**src/rtl/ha_pkg.sv**
```systemverilog
// Shared defaults and types for the bit-sliced half adder.
package ha_pkg;

  localparam int HA_WIDTH = 1;
  localparam int HA_CNT_W = 16;

  typedef logic [HA_WIDTH-1:0] ha_bits_t;

endpackage

```
**src/rtl/ha_cell.sv**
```systemverilog
// Single-bit half adder leaf: sum = a xor b, carry = a and b.
module ha_cell (
  input  logic a,
  input  logic b,
  output logic sum,
  output logic carry
);

  assign sum   = a ^ b;
  assign carry = a & b;

endmodule

```
**src/rtl/half_adder.sv**
```systemverilog
// Bit-sliced half adder with a registered copy of the result.
// Optional saturating carry-event counter when HA_STATS_EN is defined.
module half_adder
  import ha_pkg::*;
#(
  parameter int WIDTH = HA_WIDTH
`ifdef HA_STATS_EN
  ,
  parameter int CNT_W = HA_CNT_W
`endif
) (
  input  logic             clk,
  input  logic             rst,
  input  logic [WIDTH-1:0] a,
  input  logic [WIDTH-1:0] b,
  input  logic             in_valid,
  output logic [WIDTH-1:0] sum,
  output logic [WIDTH-1:0] carry,
  output logic [WIDTH-1:0] sum_q,
  output logic [WIDTH-1:0] carry_q,
  output logic             valid_q
`ifdef HA_STATS_EN
  ,
  output logic [CNT_W-1:0] carry_cnt
`endif
);

  for (genvar i = 0; i < WIDTH; i++) begin : g_cell
    ha_cell u_cell (
      .a     (a[i]),
      .b     (b[i]),
      .sum   (sum[i]),
      .carry (carry[i])
    );
  end

  // Valid-only stream, no ready: a/b are captured on every rising edge where
  // in_valid=1; valid_q marks the cycle the captured result is presented.
  // Without in_valid the data registers hold and only valid_q drops.
  always_ff @(posedge clk) begin
    if (rst) begin
      sum_q   <= '0;
      carry_q <= '0;
      valid_q <= 1'b0;
    end else if (in_valid) begin
      sum_q   <= sum;
      carry_q <= carry;
      valid_q <= 1'b1;
    end else begin
      valid_q <= 1'b0;
    end
  end

`ifdef HA_STATS_EN
  // Counts valid cycles with at least one carry-out; sticks at all-ones.
  always_ff @(posedge clk) begin
    if (rst) begin
      carry_cnt <= '0;
    end else if (in_valid && (|carry) && (carry_cnt != {CNT_W{1'b1}})) begin
      carry_cnt <= carry_cnt + 1'b1;
    end
  end
`endif

endmodule

```
**config.mk**
```make
export PLATFORM = ihp-sg13g2
export DESIGN_NAME = half_adder
export DESIGN_NICKNAME = d
export VERILOG_FILES = /design/src/rtl/ha_pkg.sv /design/src/rtl/ha_cell.sv /design/src/rtl/half_adder.sv
export SDC_FILE = /design/constraint.sdc
export NUM_CORES = 1
export LEC_CHECK = 0
export ABC_AREA = 1
export ABC_CLOCK_PERIOD_IN_PS = 960
export BUFFER_PORTS_ARGS = -buffer_cell sg13g2_buf_2
export CAP_MARGIN = 10
export CORE_AREA = 20 20 83 86
export DETAILED_ROUTE_END_ITERATION = 10
export DIE_AREA = 0 0 103 106
export PLACE_DENSITY = 0.3
export REMOVE_ABC_BUFFERS = 1
export SYNTH_ARGS = -nofsm -noshare
export SYNTH_HDL_FRONTEND = slang
export SYNTH_SLANG_ARGS = --single-unit
```
**constraint.sdc**
```tcl
create_clock -name clk -period 0.96 [get_ports clk]
set_clock_uncertainty 0.15 [all_clocks]
set_input_delay 0.192 -clock clk [delete_from_list [all_inputs] [get_ports clk]]
set_output_delay 0.192 -clock clk [all_outputs]
set_load 0.005 [all_outputs]
```
Word-level counts from Yosys, hierarchy flattened
Cells that the tools add are included.
{"block": "word_totals", "register_bits": 3, "latch_bits": 0, "mem_bits_rw": 0, "romBits": 0, "input_bits": 5, "out_inout_bits": 5, "word_cells": 6, "memories": 0}
{"block": "classes", "n_addsub": 0, "mul": 0, "div_mod_pow": 0, "n_lt_le_gt_ge": 0, "n_eq_ne": 0, "n_shift": 0, "muxes": 1, "bitwise": 2, "n_reduce_logical": 0}
{"operator": "bitwise AND 1 bit", "count": 1}
{"operator": "2-to-1 mux 1 bit", "count": 1}
{"operator": "XOR 1 bit", "count": 1}

Logic depth before layout (Yosys ltp)
Gate-level depths: netlist of run 1.
{"block": "logic_depth", "ltp_word": 1, "mapped_depth": 3, "mapped_depth_nobuf": 3}

By module
From an unflattened synthesis of run 1, not the netlist that was laid out.
{"block": "hier_totals", "hier_cells": 22, "hier_area_um2": 304.8}
{"mod": "half_adder", "n_inst": 1, "cells_per_inst": 19, "area_each_um2": 277.6, "seq_area_each_um2": 147.0}
{"mod": "ha_cell", "n_inst": 1, "cells_per_inst": 3, "area_each_um2": 27.2, "seq_area_each_um2": 0.0}

Worst setup path before layout of run 1
Ideal clock, no wire load.
{"block": "synth_path", "kind": "input -> output", "startpoint": "input a", "endpoint": "output sum", "arrival_time_ns": 0.320, "slack_ns": 0.298, "stages": 2, "path_buffers": 0, "path_cell_list": "xnor2_1 > inv_1"}
{"block": "synth_via", "elab_chain_cells": 1}
{"item": "start: declaration", "line": "half_adder.sv:14", "rtl": "input logic [WIDTH-1:0] a,"}
{"item": "XOR 1 bit", "line": "ha_cell.sv:9", "rtl": "assign sum = a ^ b;"}
{"item": "end: declaration", "line": "half_adder.sv:17", "rtl": "output logic [WIDTH-1:0] sum,"}
Every way passes these cells.

Final worst setup path of run 1
Same ends and word-level chain as after synthesis.

==> metrics.yaml, run 1 <==
synth:
  synth.avg_cell_area_um2: 17.0
  synthDominantAreaCellType: "dfrbpq_1"
  synth_top_cells_by_area: "dfrbpq_1 62%, a21oi_1 7.6%, o21ai_1 7.6%, inv_1 6.9%, xnor2_1 6.1%"
  synth_commonest_cells: "3 x dfrbpq_1, 3 x inv_1, 2 x a21oi_1, 2 x o21ai_1"
  synthFlopType: "dfrbpq_1"
  synthCells: 14
  netlist.area_leader.share: 0.618
  synthesis.yosys.warnings: 1
  synth.cell_area_um2: 238
  ys_seq_elements: 3
  synth_cell_types: 8
  seq_area_frac_synth: 0.618
setup_path:
  crit_fanout: 2
  setup.reg_to_reg.worst_slack_ns: 0.38
  cp_endpoint_kind: "primary output"
  worst_setup_path_start_kind: "input pin"
  timing.setup.critical_path_class: "input pin to primary output"
  critPathRequiredTime_ns: 0.62
  r2r_path_start: "sum_q"
  worst_ep_arrival_time_ns: 0.48
  r2r_cells: 2
  r2r-end: "sum_q"
clock_tree:
  post_cts_setup_repair_buffer_count: 0
  clock-sinks: 3
  root_buffer: "buf_2"
  tritoncts: "done"
  htree_num_levels: 1
  insertion_delay_ns: 0.13
  cts.reportedPaths.clkPinSlew_ns: 0.03
  postCtsHoldBufs: 0
  cts_made_buffers: 3
  clock_path_buffers: 2
  post_cts_resize_count: 0
floorplan:
  starting_density_of_the_core: 0.0630
  num_io_pins: 10
  core.rowCount: 16
  num_tap_cells: 0
  die_w_um: 103
  fp.dieH_um: 106
  floorplan.die_area_mm2: 0.0109
  coreArea_mm2: 0.00377
place:
  gp_congestion: 0.507
  buffer_ports.inserted: 9
  dpl.cell_count: 25
pwr:
  p_leak_nw: 211
  power_density_mw_per_mm2: 848
  irDropWorstVdd_mv: 2.98
  power.total_uw: 311
route:
  avgViaCountPerCell: 4.03
  wl_per_cell_um: 21.6
  drc_errors: 0
  num_vias: 117
  total_detailed_routing_wirelength_um: 626
  firstDrtPassIters: 2
  detail-route-antenna-nets: 0
  drt_iter0_markers: 6
sta:
  timing.final.setup_violations: 0
  fanout_violations: 0
  slew_viol_final: 0
  period_share: 0.860
  period_minus_slack_ns: 0.825
  timing_worst_slew_pin_value_ns: 0.0962
  finalSetupTns_ns: 0
  timing.slew.headroom: 0.962
  timing.final.hold_violations: 0
  rsz0062_at_grt: "false"
  max_freq_mhz: 1210
flow_run:
  timing.max_cap.violations: 0
final_layout:
  antenna_fix_cells: 0
  register_area_um2: 147
  post_route_cells_drive_above_1_share: 0.414
  multiInputGateArea_um2: 67.1
  layout.cells.non_filler: 29
  areaGrowthSynthToFinish_pct: 54.2
  nNetsFinal: 35
  num-fill-cells: 297
hold_path:
  hold_path_end: "valid_q"
  min_delay_path_depth: 2
  hp-start: "rst"
  hold_path.class: "input pin to register"
global_route:
  wire_length_of_the_first_global_routing_pass_um: 950
  vias_in_the_first_global_route: 145
  overflow: 0
  groute.usage.overall: 0.0103
  grt_start_max_net_pins: 6
  antenna_found_initial: 0
status:
  result_of_the_run: "finished clean"
-- how the worst max path moves through the flow --
stage	from	slack [ns]	end
2_1_floorplan	a	0.30	sum
3_3_place_gp	a	0.14	sum
3_5_place_dp	a	0.13	sum
4_1_cts	a	0.13	sum
5_1_grt	a	0.08	sum
6_report	a	0.13	sum
-- per-layer routing --
metal	global-route usage	wire, um	up-vias
Metal5	0	0	-
Metal4	0	0	0
Metal3	0.0234	398	0
Metal2	0.0166	227	46
Metal1	-	-	71
-- cell usage in the layout, fill, tap and decap left out, drive strengths merged --
cell	synthesis	final
buf	0	12
inv	3	4
dfrbpq	3	3
tiehi	1	3
o21ai	2	2
a21oi	2	2
xnor2	1	1
nand2	1	1
nor2b	1	1
-- per-stage QoR --
stage,instance area (um2),utilization,hold WS [ns],setup WS (ns)
after floorplan,252,-,0.0948,0.298
after global placement,334,0.0885,0.163,0.135
after global routing,367,0.0971,0.0216,0.0827
after CTS,367,0.0971,0.0212,0.127
final,367,0.0971,0.0255,0.135
after detailed placement,334,0.0885,0.165,0.129
-- area by class of cell --
type / instances / area share
tie cells: 3 / 0.0594
multi-input cells: 7 / 0.183
flip-flops and latches: 3 / 0.401
inverters: 3 / 0.0446
repair buffers: 9 / 0.223
clock inverters: 1 / 0.0149
clock buffers: 3 / 0.0743
-- worst max-delay path: stages --
cell     delay [ns]
buf_2          0.07
xnor2_1        0.10
inv_1          0.05
buf_2          0.08
-- state kept, by name, indices dropped and copies added, names as in the netlist --
| signal | cells |
|---|---|
| carry_q | 1 |
| sum_q | 1 |
| valid_q | 1 |
-- report_power, final --
group / switching, mW / internal [mW]
Sequential: 0.00171 / 0.178
Combinational: 0.0140 / 0.0154
Clock: 0.0379 / 0.0639
-- cells by family after synthesis --
kind of cell	Yosys count	share of synthesized area
other	1	0.0305
buffers and inverters	3	0.0687
AND/OR/NAND/NOR	2	0.0687
flip-flops	3	0.618
AO/OA/AOI/OAI	4	0.153
XOR/XNOR	1	0.0611
(Power assumes the default switching activity.)
==> run 2: changes to the inputs <==
REMOVE_ABC_BUFFERS = unset   (was 1)
SETUP_SLACK_MARGIN = 0.3   (was unset)
==> metrics.yaml, run 2 (synthesis results as in run 1) <==
final_layout:
  num-fill-cells: 288
  multiInputGateArea_um2: 67.1
  antenna_fix_cells: 0
  areaGrowthSynthToFinish_pct: 100
  mostFrequentLayoutCell: "buf_2"
  finalInstanceArea_um2: 475
  post_route_cells_drive_above_1_share: 0.353
  register_area_um2: 147
  layout_utilization: 0.126
  nNetsFinal: 40
  layout_common_cells: "10 x buf_2, 5 x buf_1, 4 x inv_1"
  largest_registers: "carry_q: 1 flops, sum_q: 1 flops, valid_q: 1 flops"
route:
  drc_errors: 0
  drt_iter0_markers: 7
  avgViaCountPerCell: 3.88
  detail-route-antenna-nets: 0
  metal3_wire_length_um: 411
  detail_route.wirelength.metal2_um: 279
  wl_per_cell_um: 20.3
  firstDrtPassIters: 2
  dr_wl_metal4_um: 0
  total_detailed_routing_wirelength_um: 690
  num_vias: 132
setup_path:
  worst_ep_arrival_time_ns: 0.45
  critical_path_depth: 4
  worst_setup_path_start_kind: "input pin"
  timing.critical_path.buf_inv: 3
  critPathRequiredTime_ns: 0.62
  setup.worst_path.start: "a"
  timing.setup.critical_path_class: "input pin to primary output"
  crit_fanout: 2
  critical-path-max-stage-delay_ns: 0.09
  r2r-end: "sum_q"
  worst_setup_path_endpoint: "sum"
  cp_endpoint_kind: "primary output"
  timing.critical_path.slowest_stage_cell: "xnor2_1"
  r2r_cells: 4
  path_cells: "buf_16 > xnor2_1 > inv_1 > buf_2"
  timing.critical_path.max_delay_family: "buffers and inverters"
  setup.reg_to_reg.worst_slack_ns: 0.27
  r2r_path_start: "sum_q"
floorplan:
  num_tap_cells: 0
  coreArea_mm2: 0.00377
  die_w_um: 103
  core.rowCount: 16
  num_io_pins: 10
  fp.dieH_um: 106
  floorplan.die_area_mm2: 0.0109
  starting_density_of_the_core: 0.0630
clock_tree:
  clock-sinks: 3
  tritoncts: "done"
  cts_made_buffers: 3
  cts.reportedPaths.clkPinSlew_ns: 0.03
  root_buffer: "buf_2"
  postCtsHoldBufs: 0
  insertion_delay_ns: 0.13
  htree_num_levels: 1
  clock_path_buffers: 2
sta:
  timing.final.hold_violations: 0
  postLayoutSetupSlackWorst_ns: 0.164
  rsz0062_at_grt: "true"
  slew_viol_final: 0
  finalSetupTns_ns: 0
  timing_worst_slew_pin_value_ns: 0.0869
  period_share: 0.829
  max_freq_mhz: 1260
  period_minus_slack_ns: 0.796
  timing.final.setup_violations: 0
  fanout_violations: 0
  timing.slew.headroom: 0.965
global_route:
  vias_in_the_first_global_route: 154
  wire_length_of_the_first_global_routing_pass_um: 993
  groute.usage.overall: 0.0106
  overflow: 0
  antenna_found_initial: 0
  grt_start_max_net_pins: 6
place:
  buffer_ports.inserted: 9
  gp_congestion: 0.507
  pre_cts_ws_ns: 0.129
  dpl-instance-area_um2: 334
pwr:
  power.total_uw: 331
  power_density_mw_per_mm2: 696
  p_leak_nw: 208
  irDropWorstVdd_mv: 2.57
hold_path:
  hold_path.class: "input pin to register"
flow_run:
  timing.max_cap.violations: 0
status:
  result_of_the_run: "finished clean"
[run 2: changes by cell type in the layout (fill, tap and decap cells not counted), sizes merged]
cell and delta:
buf +5
[run 2: routing by layer]
layer | global-route usage | up-vias | part of all wire
Metal1 | - | 82 | -
Metal2 | 0.0184 | 50 | 0.40
Metal3 | 0.0230 | 0 | 0.60
Metal4 | 0 | 0 | 0
Metal5 | 0 | - | 0
[run 2: worst register-to-register path, stage by stage, from the launching register on]
cell and delay, ns:
dfrbpq_1 0.18, buf_1 0.07, buf_1 0.06, o21ai_1 0.06, a21oi_1 0.06
[run 2: through the flow]
| stage | hold WS [ns] | cells |
|---|---|---|
| final | 0.0256 | 34 |
| after global routing | 0.0216 | 34 |
| after CTS | 0.0212 | 32 |
| after detailed placement | 0.165 | 25 |
| after global placement | 0.163 | 25 |
| after floorplan | 0.0948 | 16 |
[run 2: how the worst min path moves through the flow]
stage | slack, ns | cells past startpoint | from | end
2_1_floorplan | 0.09 | 1 | rst | valid_q
3_3_place_gp | 0.16 | 2 | rst | valid_q
3_5_place_dp | 0.16 | 2 | rst | valid_q
4_1_cts | 0.02 | 2 | rst | valid_q
5_1_grt | 0.02 | 2 | rst | valid_q
6_report | 0.03 | 2 | rst | valid_q
[run 2: final cells by class]
class | count | share of cell area
clock buffer | 3 | 0.0573
clock inverter | 1 | 0.0115
inverter | 3 | 0.0344
multi-input combinational | 7 | 0.141
sequential | 3 | 0.309
tie | 3 | 0.0458
timing repair buffer | 14 | 0.401
[run 2: repair_timing]
action / 4_1_cts / 5_1_grt
endpoints found under the setup margin: 5 / 7
pin swaps: 1 / 2
resized for setup: 3 / 1
setup buffers: 3 / 2
[run 2: report_power, final]
part	internal, mW	total (mW)	switching [mW]
clock network	0.0639	0.102	0.0379
registers	0.178	0.179	0.00141
logic	0.0333	0.0498	0.0165
==> run 3: changes to the inputs <==
ABC_CLOCK_PERIOD_IN_PS = 800   (was 960)
clock period = 0.8 ns   (was 0.96 ns; I/O delays follow)
==> metrics.yaml, run 3 (synthesis results as in run 1) <==
sta:
  fanout_violations: 0
  period_share: 0.914
  slew_viol_final: 0
  finalSetupTns_ns: 0
  timing.slew.headroom: 0.959
  timing.final.hold_violations: 0
  max_freq_mhz: 1370
  timing.final.setup_violations: 0
  rsz0062_at_grt: "true"
  timing_worst_slew_pin_value_ns: 0.103
  period_minus_slack_ns: 0.731
hold_path:
  hold_path_end: "valid_q"
  min_delay_path_depth: 2
  hp-start: "rst"
  hold_path.class: "input pin to register"
pwr:
  power_density_mw_per_mm2: 810
  power.total_uw: 401
  irDropWorstVdd_mv: 5.23
  p_leak_nw: 206
floorplan:
  core.rowCount: 16
  fp.dieH_um: 106
  num_tap_cells: 0
  die_w_um: 103
  floorplan.die_area_mm2: 0.0109
  num_io_pins: 10
  starting_density_of_the_core: 0.0630
  coreArea_mm2: 0.00377
setup_path:
  setup.reg_to_reg.worst_slack_ns: 0.15
  r2r-end: "sum_q"
  timing.critical_path.max_delay_family: "buffers and inverters"
  worst_ep_arrival_time_ns: 0.42
  r2r_path_start: "sum_q"
  crit_fanout: 2
  timing.critical_path.slowest_stage_cell: "xnor2_1"
  worst_setup_path_start_kind: "input pin"
  timing.setup.critical_path_class: "input pin to primary output"
  timing.critical_path.buf_inv: 3
  path_cells: "buf_16 > xnor2_1 > inv_1 > buf_2"
  critPathRequiredTime_ns: 0.49
  r2r_cells: 3
  critical-path-max-stage-delay_ns: 0.09
  cp_endpoint_kind: "primary output"
route:
  num_vias: 133
  firstDrtPassIters: 2
  drc_errors: 0
  total_detailed_routing_wirelength_um: 706
  avgViaCountPerCell: 3.80
  wl_per_cell_um: 20.2
  drt_iter0_markers: 7
  detail-route-antenna-nets: 0
place:
  buffer_ports.inserted: 9
  gp_congestion: 0.507
  detail_placement_hpwl_um: 537
flow_run:
  timing.max_cap.violations: 0
clock_tree:
  htree_num_levels: 1
  clock_path_buffers: 2
  tritoncts: "done"
  insertion_delay_ns: 0.13
  cts_made_buffers: 3
  clock-sinks: 3
  root_buffer: "buf_2"
  cts.reportedPaths.clkPinSlew_ns: 0.03
final_layout:
  mostFrequentLayoutCell: "buf_2"
  areaGrowthSynthToFinish_pct: 108
  antenna_fix_cells: 0
  post_route_cells_drive_above_1_share: 0.457
  layout_common_cells: "10 x buf_2, 6 x buf_1, 3 x dfrbpq_1, 3 x tiehi"
  nNetsFinal: 41
  largest_registers: "carry_q: 1 flops, sum_q: 1 flops, valid_q: 1 flops"
global_route:
  overflow: 0
  antenna_found_initial: 0
  vias_in_the_first_global_route: 179
  wire_length_of_the_first_global_routing_pass_mm: 1.05
  grt_start_max_net_pins: 6
  groute.usage.overall: 0.0111
status:
  result_of_the_run: "finished clean"
## run 3: report_power, final
part           internal, mW  switching (mW)
logic                0.0420          0.0224
clock network        0.0767          0.0451
registers             0.213         0.00188
total                 0.332          0.0694
## run 3: how the worst max path moves through the flow
stage	cells past startpoint	endpoint	slack [ns]	startpoint
2_1_floorplan	2	sum	0.20	a
3_3_place_gp	4	sum	0.05	a
3_5_place_dp	4	sum	0.04	a
4_1_cts	4	sum	0.07	b
5_1_grt	4	sum	0.04	a
6_report	4	sum	0.07	a
## run 3: worst register-to-register path, stage delays in order (launching register included)
cell      delay, ns
dfrbpq_1       0.17
buf_1          0.06
o21ai_1        0.10
a21oi_2        0.04
## run 3: final cells by class
class | instances | area, um2
fillers | 289 | 3280
repair buffers | 15 | 198
flip-flops and latches | 3 | 147
multi-input cells | 7 | 76.2
clock buffers | 3 | 27.2
tie cells | 3 | 21.8
inverters | 3 | 20.0
clock inverters | 1 | 5.44
## run 3: repair_timing
action	in CTS	in global routing
resized for setup	4	1
endpoints found under the hold margin	1	1
endpoints found under the setup margin	7	7
setup buffers	4	1
gates cloned	0	0
pin swaps	3	1
## run 3: routing by layer
| layer | wire length (um) | global-route usage | vias to the layer above |
|---|---|---|---|
| Metal4 | 0 | 0 | 0 |
| Metal2 | 302 | 0.0175 | 49 |
| Metal1 | - | - | 84 |
| Metal5 | 0 | 0 | - |
| Metal3 | 403 | 0.0253 | 0 |
## run 3: through the flow
| stage | instance area, um2 | setup WS, ns | util | hold WS (ns) | cells |
|---|---|---|---|---|---|
| after floorplan | 259 | 0.202 | - | 0.0628 | 16 |
| after global placement | 348 | 0.0468 | 0.0923 | 0.137 | 26 |
| after detailed placement | 348 | 0.0431 | 0.0923 | 0.139 | 26 |
| after CTS | 483 | 0.0667 | 0.128 | -0.000735 | 34 |
| after global routing | 495 | 0.0398 | 0.131 | -0.00248 | 35 |
| final | 495 | 0.0692 | 0.131 | 0.00190 | 35 |
